<file path="config.mk">
export PLATFORM = ihp-sg13g2
export DESIGN_NAME = fifo_serial_tx
export DESIGN_NICKNAME = d
export VERILOG_FILES = /design/src/rtl/fifo_serial_tx.sv
export SDC_FILE = /design/constraint.sdc
export NUM_CORES = 1
export LEC_CHECK = 0
export BUFFER_PORTS_ARGS = -buffer_cell sg13g2_buf_2
export CAP_MARGIN = 40
export CORE_MARGIN = 25
export CORE_UTILIZATION = 45
export CTS_BUF_LIST = sg13g2_buf_4
export DETAILED_ROUTE_END_ITERATION = 10
export HOLD_SLACK_MARGIN = 0.08
export PLACE_DENSITY = 0.79
export SYNTH_ARGS = -nofsm -noshare
export SYNTH_HDL_FRONTEND = slang
export SYNTH_SLANG_ARGS = --single-unit
export TNS_END_PERCENT = 5
</file>
<file path="constraint.sdc">
create_clock -name clk -period 1.1 [get_ports clk]
set_input_delay 0.165 -clock clk [delete_from_list [all_inputs] [get_ports clk]]
set_output_delay 0.165 -clock clk [all_outputs]
set_load 0.01 [all_outputs]
</file>
<file path="src/rtl/fifo_serial_tx.sv">
// Buffered serial link transmitter: queues flits and sends each as start bit + W data bits, MSB first.
// Build macro PARITY_EN appends an even-parity bit to every frame (the receiver must match).
`ifndef PAYLOAD_SIZE
`define PAYLOAD_SIZE 8
`endif
`ifndef ADDR_BITS
`define ADDR_BITS 4
`endif

module fifo_serial_tx #(
  parameter int ID    = 1,
  parameter     DIR   = "east",
  parameter int DEPTH = 4,
  localparam int W    = `PAYLOAD_SIZE + `ADDR_BITS
) (
  input  logic         clk,
  input  logic         reset,
  input  logic         req,
  input  logic [W-1:0] parallel_in,
  output logic         tx_busy,
  input  logic         channel_busy,
  output logic         serial_out,
  output logic         tx_active
);

  localparam int AW = $clog2(DEPTH);
  localparam int CW = $clog2(W);
  localparam logic [AW:0]   FULL     = (AW+1)'(DEPTH);
  localparam logic [CW-1:0] LAST_BIT = CW'(W - 1);

  typedef enum logic [2:0] {S_IDLE, S_START, S_DATA, S_PAR, S_GAP} state_t;

  // ID and DIR only tag trace messages in simulation models; no hardware depends on them.
  if (ID < 0 || $bits(DIR) == 0) begin : g_label_unused
  end

  logic [W-1:0]  r_mem [DEPTH];
  logic [AW-1:0] r_wr_ptr;
  logic [AW-1:0] r_rd_ptr;
  logic [AW:0]   r_count;
  state_t        r_state;
  state_t        w_state_nxt;
  logic [W-1:0]  r_sr;
  logic [W-1:0]  w_sr_nxt;
  logic [CW-1:0] r_bitcnt;
  logic [CW-1:0] w_bitcnt_nxt;
  logic          r_serial;
  logic          w_serial_nxt;
  logic          r_active;
  logic          w_active_nxt;
  logic          w_push;
  logic          w_pop;
`ifdef PARITY_EN
  logic          r_par;
  logic          w_par_nxt;
`endif

  assign tx_busy    = (r_count == FULL);
  assign w_push     = req && !tx_busy;
  assign serial_out = r_serial;
  assign tx_active  = r_active;

  always_ff @(posedge clk or negedge reset) begin
    if (!reset) begin
      r_wr_ptr <= '0;
      r_rd_ptr <= '0;
      r_count  <= '0;
    end else begin
      if (w_push) r_wr_ptr <= r_wr_ptr + 1'b1;
      if (w_pop)  r_rd_ptr <= r_rd_ptr + 1'b1;
      case ({w_push, w_pop})
        2'b10:   r_count <= r_count + 1'b1;
        2'b01:   r_count <= r_count - 1'b1;
        default: r_count <= r_count;
      endcase
    end
  end

  always_ff @(posedge clk) begin
    if (w_push) r_mem[r_wr_ptr] <= parallel_in;
  end

  // Line registers hold the value for the state being entered, so the line changes with the state.
  always_comb begin
    w_state_nxt  = r_state;
    w_sr_nxt     = r_sr;
    w_bitcnt_nxt = r_bitcnt;
    w_serial_nxt = 1'b0;
    w_active_nxt = 1'b0;
    w_pop        = 1'b0;
`ifdef PARITY_EN
    w_par_nxt    = r_par;
`endif
    case (r_state)
      S_IDLE: begin
        if (r_count != '0 && !channel_busy) begin
          w_pop        = 1'b1;
          w_sr_nxt     = r_mem[r_rd_ptr];
`ifdef PARITY_EN
          w_par_nxt    = ^r_mem[r_rd_ptr];
`endif
          w_serial_nxt = 1'b1;
          w_active_nxt = 1'b1;
          w_state_nxt  = S_START;
        end
      end
      S_START: begin
        w_serial_nxt = r_sr[W-1];
        w_sr_nxt     = r_sr << 1;
        w_bitcnt_nxt = LAST_BIT;
        w_active_nxt = 1'b1;
        w_state_nxt  = S_DATA;
      end
      S_DATA: begin
        if (r_bitcnt == '0) begin
`ifdef PARITY_EN
          w_serial_nxt = r_par;
          w_active_nxt = 1'b1;
          w_state_nxt  = S_PAR;
`else
          w_state_nxt  = S_GAP;
`endif
        end else begin
          w_serial_nxt = r_sr[W-1];
          w_sr_nxt     = r_sr << 1;
          w_bitcnt_nxt = r_bitcnt - 1'b1;
          w_active_nxt = 1'b1;
        end
      end
`ifdef PARITY_EN
      S_PAR:   w_state_nxt = S_GAP;
`endif
      S_GAP:   w_state_nxt = S_IDLE;
      default: w_state_nxt = S_IDLE;
    endcase
  end

  always_ff @(posedge clk or negedge reset) begin
    if (!reset) begin
      r_state  <= S_IDLE;
      r_bitcnt <= '0;
      r_serial <= 1'b0;
      r_active <= 1'b0;
    end else begin
      r_state  <= w_state_nxt;
      r_bitcnt <= w_bitcnt_nxt;
      r_serial <= w_serial_nxt;
      r_active <= w_active_nxt;
    end
  end

  always_ff @(posedge clk) begin
    r_sr <= w_sr_nxt;
`ifdef PARITY_EN
    r_par <= w_par_nxt;
`endif
  end

endmodule
</file>
==> flow_summary.json, run 1 <==
{
  "worstSetupStartpointType": "flip-flop",
  "place_area_um2": 7036,
  "core_area_um2": 13280,
  "io_pins": 19,
  "finalInstanceArea_um2": 7477,
  "cts_root_buf": "buf_4",
  "io_buffers": 18,
  "cts_tree": "done",
  "fmax_mhz": 963.4,
  "worstPathCellList": "nor2_2 > a21oi_2 > nand2_2 > or2_2 > buf_2 > mux2_1",
  "insertion_delay_ns": 0.28,
  "reg2reg_from": "r_count[0]$_DFFE_PN0P_",
  "peakVddDrop_uv": 18930,
  "worstPathArrival_ns": 1.20,
  "ys_types": 29,
  "grt_pass1_vias": 2318,
  "syn2layout_area_growth_pct": 20.11,
  "antenna_found_initial": 0,
  "critPathSlowestCell": "dfrbpq_1",
  "cp.required_ns": 1.26,
  "grt.metal3_usage_pct": 6.971,
  "viasPerCell": 5.684,
  "drv_cap": 0,
  "metal2_usage_pct": 11.68,
  "dr.pass1.iters": 4,
  "drt_wl_total_um": 9050,
  "fin_crit_sh_pct": 94.37,
  "grt_pass1_wl_um": 14390,
  "violations": "fanout limit",
  "synth.top_cell.area_share_pct": 59.81,
  "grtUsageTotal_pct": 4.531,
  "end_kind": "flip-flop",
  "critPathBufInv": 1,
  "ys_ff_latch": 76,
  "overflow": 0,
  "metal4_usage_pct": 0,
  "postRouteAntennaNets": 0,
  "wl_per_cell_um": 23.63,
  "taps": 0,
  "design.die.area_um2": 28090,
  "drc": 0,
  "dieWidth_um": 167.6,
  "start_util_pct": 46.87,
  "clkSinkCount": 76,
  "synth_top_cell_by_area": "dfrbpq_1",
  "clock_skew_ns": 0.004409,
  "finalMaxSlewViolations": 0,
  "dp.final_hpwl_um": 6674,
  "row_count": 30,
  "min_path_type": "primary input to flip-flop",
  "crit_start": "r_count[0]$_DFFE_PN0P_",
  "die_y_um": 167.6,
  "clkTransAtPathRegs_ns": 0.04,
  "syn_area_um2": 6225,
  "final_common_cell": "dfrbpq_1",
  "drive_above_1_share_pct": 16.45,
  "postSynthCellCount": 256,
  "cpPeakStageDelay_ns": 0.22,
  "path_max_fanout": 5,
  "place.gp.congestion": 0.4719,
  "layout_common_cells": "74 x dfrbpq_1, 60 x tiehi, 49 x mux2_1",
  "drv_fanout": 1,
  "crit_family": "simple AND/OR/NAND/NOR gates",
  "min_from": "parallel_in[2]",
  "grt_most_used_layer": "Metal2",
  "powerDensity_nw_per_um2": 1459,
  "ys_top_cells_by_area": "dfrbpq_1 60%, mux2_1 14%, mux4_1 7.3%, o21ai_1 2.5%, a21oi_1 2.0%",
  "cts_inserted_buffers": 17,
  "ys_warn_count": 1,
  "vias": 2177,
  "status": "finished, violations left",
  "first_iter_violations": 79,
  "period_minus_slack_ns": 1.038,
  "setup_viol_count_final": 0,
  "path_class": "flip-flop to flip-flop",
  "nets": 397,
  "slew_headroom_pct": 90.03,
  "seq_area_frac_synth_pct": 59.81,
  "cellLeakagePower_nw": 410.9,
  "power_w": 0.01091,
  "grt_max_degree": 17,
  "worst_pin_slew_ns": 0.2500,
  "avgSynthCellArea_um2": 24.32,
  "hold_viol_final": 0,
  "htreeDepth": 4,
  "antenna_cells": 0,
  "clockBufferDepth": 2
}
## flip-flops by register name, summed over array words and instances, names as in the netlist, 2 cells and up
register / flops
r_bitcnt: 4
r_count: 3
r_mem: 48
r_rd_ptr: 2
r_sr: 12
r_state: 3
r_wr_ptr: 2
## stage by stage
stage,std cells,util (%),hold slack [ns],setup TNS [ns],worst slack (ns)
floorplan,315,-,0.2620,0,0.04827
global placement,352,52.98,0.2736,0,0.07774
detailed placement,352,52.98,0.2790,0,0.02866
CTS,373,55.00,0.08208,0,0.01379
global route,383,56.30,0.08087,-0.02806,-0.01065
finish,383,56.30,0.1008,0,0.06196
## cell families after synthesis
| kind of cell | after synthesis | share of synthesized area, % |
|---|---|---|
| DFF | 76 | 59.81 |
| muxes | 62 | 21.95 |
| and+or+nand+nor | 54 | 7.782 |
| AOI/OAI and AO/OA | 37 | 5.682 |
| buffers and inverters | 18 | 2.798 |
| xor gates and xnor gates | 8 | 1.865 |
| other | 1 | 0.1166 |
## worst paths after layout
check                                                to  slack [ns]  cells after the start
worst max register to register    r_mem[1][1]$_DFFE_PP_        0.06                      6
worst min register to register        r_sr[8]$_DFFE_PP_        0.29                      2
min in group asynchronous       r_bitcnt[3]$_DFFE_PN0P_        0.30                      2
max in group asynchronous       r_wr_ptr[1]$_DFFE_PN0P_        0.75                      2
worst max-delay path              r_mem[1][1]$_DFFE_PP_        0.06                      6
worst min-delay path              r_mem[1][2]$_DFFE_PP_        0.10                      2
## synthesized netlist by cell type
cell type,n
and2_1,4
nand2_1,16
o21ai_1,17
nor2b_1,13
inv_1,5
nor3_1,1
buf_2,7
nand4_1,1
nand3_1,4
buf_4,1
xor2_1,1
nor2_2,2
nand3b_1,1
nor2_1,7
nor4_2,1
a21oi_1,14
or2_1,2
mux4_1,12
a21oi_2,1
dfrbpq_1,76
tiehi,1
nor3_2,2
mux2_1,49
mux2_2,1
a21o_1,2
buf_8,2
a22oi_1,3
buf_1,3
xnor2_1,7
## metal layers
metal | up-vias | part of all wire, % | wire length [um]
Metal1 | 1177 | - | -
Metal2 | 973 | 57 | 5118
Metal3 | 27 | 42 | 3835
Metal4 | 0 | 1.1 | 96
Metal5 | - | 0 | 0
## report_power, final
group	total, W	internal, W	switching, W
clock network	0.00118	0.000573	0.000604
logic	0.00354	0.00215	0.00139
registers	0.00619	0.00565	0.000541
## area by class of cell
class                           count  area [um2]
Sequential cell                    76        3727
Clock buffer                       17       246.8
Fill cell                         694        5804
Clock inverter                      4       21.77
Multi-Input combinational cell    161        2333
Timing Repair Buffer               60       685.8
Inverter                            5       27.22
Tie cell                           60       435.5
## timing repair
action                                  CTS  global route
hold buffers                              0             8
setup buffers                             0             2
endpoints found under the setup margin    0            20
hold endpoints to repair                  0            17
resized for setup                         0             8
## worst register-to-register path: cells and delay by family, from the launching register on
family	cells	stage delay (ns)
compound gates	1	0.12
buf+inv	1	0.11
flops	1	0.22
mux	1	0.14
simple gates	3	0.33
Power figures use the tool's default switching activity.
==> run 2: changes to the inputs <==
--- a/config.mk
+++ b/config.mk
@@ -5,6 +5,7 @@
 export SDC_FILE = /design/constraint.sdc
 export NUM_CORES = 1
 export LEC_CHECK = 0
+export ABC_AREA = 1
 export BUFFER_PORTS_ARGS = -buffer_cell sg13g2_buf_2
 export CAP_MARGIN = 40
 export CORE_MARGIN = 25
@@ -12,7 +13,7 @@
 export CTS_BUF_LIST = sg13g2_buf_4
 export DETAILED_ROUTE_END_ITERATION = 10
 export HOLD_SLACK_MARGIN = 0.08
-export PLACE_DENSITY = 0.79
+export PLACE_DENSITY = 0.78
 export SYNTH_ARGS = -nofsm -noshare
 export SYNTH_HDL_FRONTEND = slang
 export SYNTH_SLANG_ARGS = --single-unit
==> flow_summary.json, run 2 <==
{
  "status": "finished, violations left",
  "violations": "fanout limit",
  "insertion_delay_ns": 0.28,
  "drv_cap": 0,
  "ys_types": 23,
  "routed-wl-metal3_um": 4547,
  "io_buffers": 18,
  "cellLeakagePower_nw": 429.2,
  "htreeDepth": 4,
  "p_seq_share_pct": 57.2,
  "die_y_um": 170.0,
  "worstPathCellList": "inv_2 > nand3b_1 > buf_2 > nor3_2 > a21oi_2 > buf_1 > buf_1 > o21ai_1",
  "drive_above_1_share_pct": 13.81,
  "final_common_cell": "nand2_1",
  "antenna_found_initial": 0,
  "rsz0062_at_grt": "true",
  "grt_max_degree": 17,
  "ys_warn_count": 1,
  "avgSynthCellArea_um2": 15.58,
  "syn2layout_area_growth_pct": 18.20,
  "synth.cells.most_frequent": "121 x nand2_1, 76 x dfrbpq_1, 68 x o21ai_1",
  "hold_viol_final": 0,
  "clock_skew_ns": 0.005908,
  "cts_tree": "done",
  "vias": 2921,
  "postRouteAntennaNets": 0,
  "critPathSlowestCell": "dfrbpq_2",
  "first_iter_violations": 176,
  "period_minus_slack_ns": 1.074,
  "drv_fanout": 1,
  "largest_register_ffs": 48,
  "fin_crit_sh_pct": 97.60,
  "taps": 0,
  "min_path_type": "primary input to async pin",
  "cp.required_ns": 1.25,
  "wl_metal4_um": 402,
  "cts_inserted_buffers": 17,
  "power.switching_w": 0.003001,
  "crit_start": "r_state[2]$_DFFE_PN0P_",
  "switching_share_pct": 28.50,
  "finalMaxSlewViolations": 0,
  "grt_pass1_wl_um": 17130,
  "biggestRegsByFlops": "r_mem (48), r_sr (12), r_bitcnt (4)",
  "start_util_pct": 46.26,
  "place.gp.congestion": 0.4660,
  "synth_ff_type": "dfrbpq_1",
  "worst_pin_slew_ns": 0.2306,
  "grt_pass1_vias": 2876,
  "row_count": 31,
  "end_kind": "flip-flop",
  "io_pins": 19,
  "synth.top_cell.area_share_pct": 57.46,
  "fin_setup_tns_ns": 0,
  "fill_cells": 787,
  "peakVddDrop_uv": 17650,
  "r2r_slack_ns": 0.03,
  "clockBufferDepth": 2,
  "path_class": "flip-flop to flip-flop",
  "p_int_w": 0.007528,
  "place_area_um2": 7190,
  "reg2reg_depth": 8,
  "antenna_cells": 0,
  "yosysMostFrequentCell": "nand2_1",
  "path_max_fanout": 5,
  "clkSinkCount": 76,
  "drc": 0,
  "design.die.area_um2": 28900,
  "worstPathArrival_ns": 1.22,
  "crit_path_end": "r_sr[11]$_DFFE_PP_",
  "clkTransAtPathRegs_ns": 0.04,
  "slew_headroom_pct": 90.80,
  "worstSetupStartpointType": "flip-flop",
  "wl_per_cell_um": 19.83,
  "stdcell_count": 543,
  "nets": 557,
  "postSynthCellCount": 416,
  "dieWidth_um": 170.0,
  "setup_viol_count_final": 0,
  "dr.pass1.iters": 5,
  "syn_area_um2": 6479,
  "cts_root_buf": "buf_4",
  "top_register": "r_mem",
  "drt_wl_total_um": 10770,
  "power_frac_clock_pct": 11.1,
  "reg2reg_from": "r_state[2]$_DFFE_PN0P_",
  "ys_ff_latch": 76,
  "cp_common_cell": "buf_1",
  "dp.final_hpwl_um": 8191,
  "place_inst": 511,
  "ys_top_cells_by_area": "dfrbpq_1 57%, nand2_1 14%, o21ai_1 9.5%, nand3_1 4.2%, inv_1 3.0%",
  "synth_top_cell_by_area": "dfrbpq_1",
  "viasPerCell": 5.379,
  "worstReg2RegEnd": "r_sr[11]$_DFFE_PP_",
  "core_area_um2": 14010,
  "layout_setup_ws_ns": 0.02644,
  "wirelength_metal2_um": 5814,
  "grtUsageTotal_pct": 5.208,
  "seq_area_frac_synth_pct": 57.46,
  "layout_common_cells": "120 x nand2_1, 74 x dfrbpq_1, 68 x o21ai_1",
  "fmax_mhz": 931.5,
  "overflow": 0,
  "finalInstanceArea_um2": 7659,
  "pre_cts_slack_ns": -0.03329,
  "powerDensity_nw_per_um2": 1375,
  "pwr-share-comb_pct": 31.7,
  "cpPeakStageDelay_ns": 0.20
}
==> run 2: worst max-delay path, delay by kind of cell, from the launching register on <==
kind	cells	cell delay, ns
buffers and inverters	4	0.32
AND/OR/NAND/NOR	2	0.24
AO/OA/AOI/OAI	2	0.18
flip-flops	1	0.20
==> run 2: stage by stage <==
step	power [W]	hold WS, ns	util [%]
2_1_floorplan	0.008209	0.2620	-
3_3_place_gp	0.008909	0.2776	51.34
3_5_place_dp	0.009063	0.2822	51.34
4_1_cts	0.01027	0.1014	53.30
5_1_grt	0.01121	0.08499	54.68
6_report	0.01053	0.1110	54.68
==> run 2: what timing repair did <==
item,CTS,global route
hold buffers,0,0
pin swaps,0,6
cloned,0,0
resized for setup,3,20
setup endpoints to repair,7,56
setup buffers,0,12
hold endpoints to repair,0,0
==> run 2: power by group through the flow <==
stage / clock network, W / logic [W] / registers [W]
global route: 0.00131 / 0.00377 / 0.00613
detailed placement: 0 / 0.00300 / 0.00606
finish: 0.00117 / 0.00334 / 0.00602
CTS: 0.00120 / 0.00304 / 0.00602
floorplan: 0 / 0.00230 / 0.00591
global placement: 0 / 0.00288 / 0.00602
==> run 2: how the worst min path moves through the flow <==
stage	from	endpoint	slack (ns)	cells after the start
3_3_place_gp	r_mem[0][9]$_DFFE_PP_	r_mem[0][9]$_DFFE_PP_	0.28	2
4_1_cts	reset	r_bitcnt[2]$_DFFE_PN0P_	0.10	1
5_1_grt	reset	r_bitcnt[2]$_DFFE_PN0P_	0.08	1
2_1_floorplan	reset	r_bitcnt[0]$_DFFE_PN0P_	0.26	0
3_5_place_dp	r_mem[2][0]$_DFFE_PP_	r_mem[2][0]$_DFFE_PP_	0.28	2
6_report	reset	r_bitcnt[2]$_DFFE_PN0P_	0.11	1
==> run 2: cell families after synthesis <==
group | share of synthesized area, %
flip-flops | 57.46
XOR/XNOR | 1.120
AO/OA/AOI/OAI | 12.24
buffers and inverters | 6.833
AND/OR/NAND/NOR | 22.23
other | 0.1120
==> run 2: cell type report <==
| class | count | area, um2 | share of cell area (%) |
|---|---|---|---|
| Sequential cell | 76 | 3727 | 48.66 |
| Clock inverter | 4 | 21.77 | 0.2843 |
| Clock buffer | 17 | 246.8 | 3.222 |
| Timing Repair Buffer | 70 | 682.2 | 8.908 |
| Multi-Input combinational cell | 277 | 2328 | 30.40 |
| Tie cell | 60 | 435.5 | 5.686 |
| Inverter | 39 | 217.7 | 2.843 |
==> run 2: routing by layer <==
metal | GRT usage, % | part of all wire [%] | vias up
Metal2 | 13.04 | 54 | 1260
Metal3 | 8.305 | 42 | 75
Metal4 | 0.01569 | 3.7 | 0
Metal1 | - | - | 1586
Metal5 | 0 | 0 | -
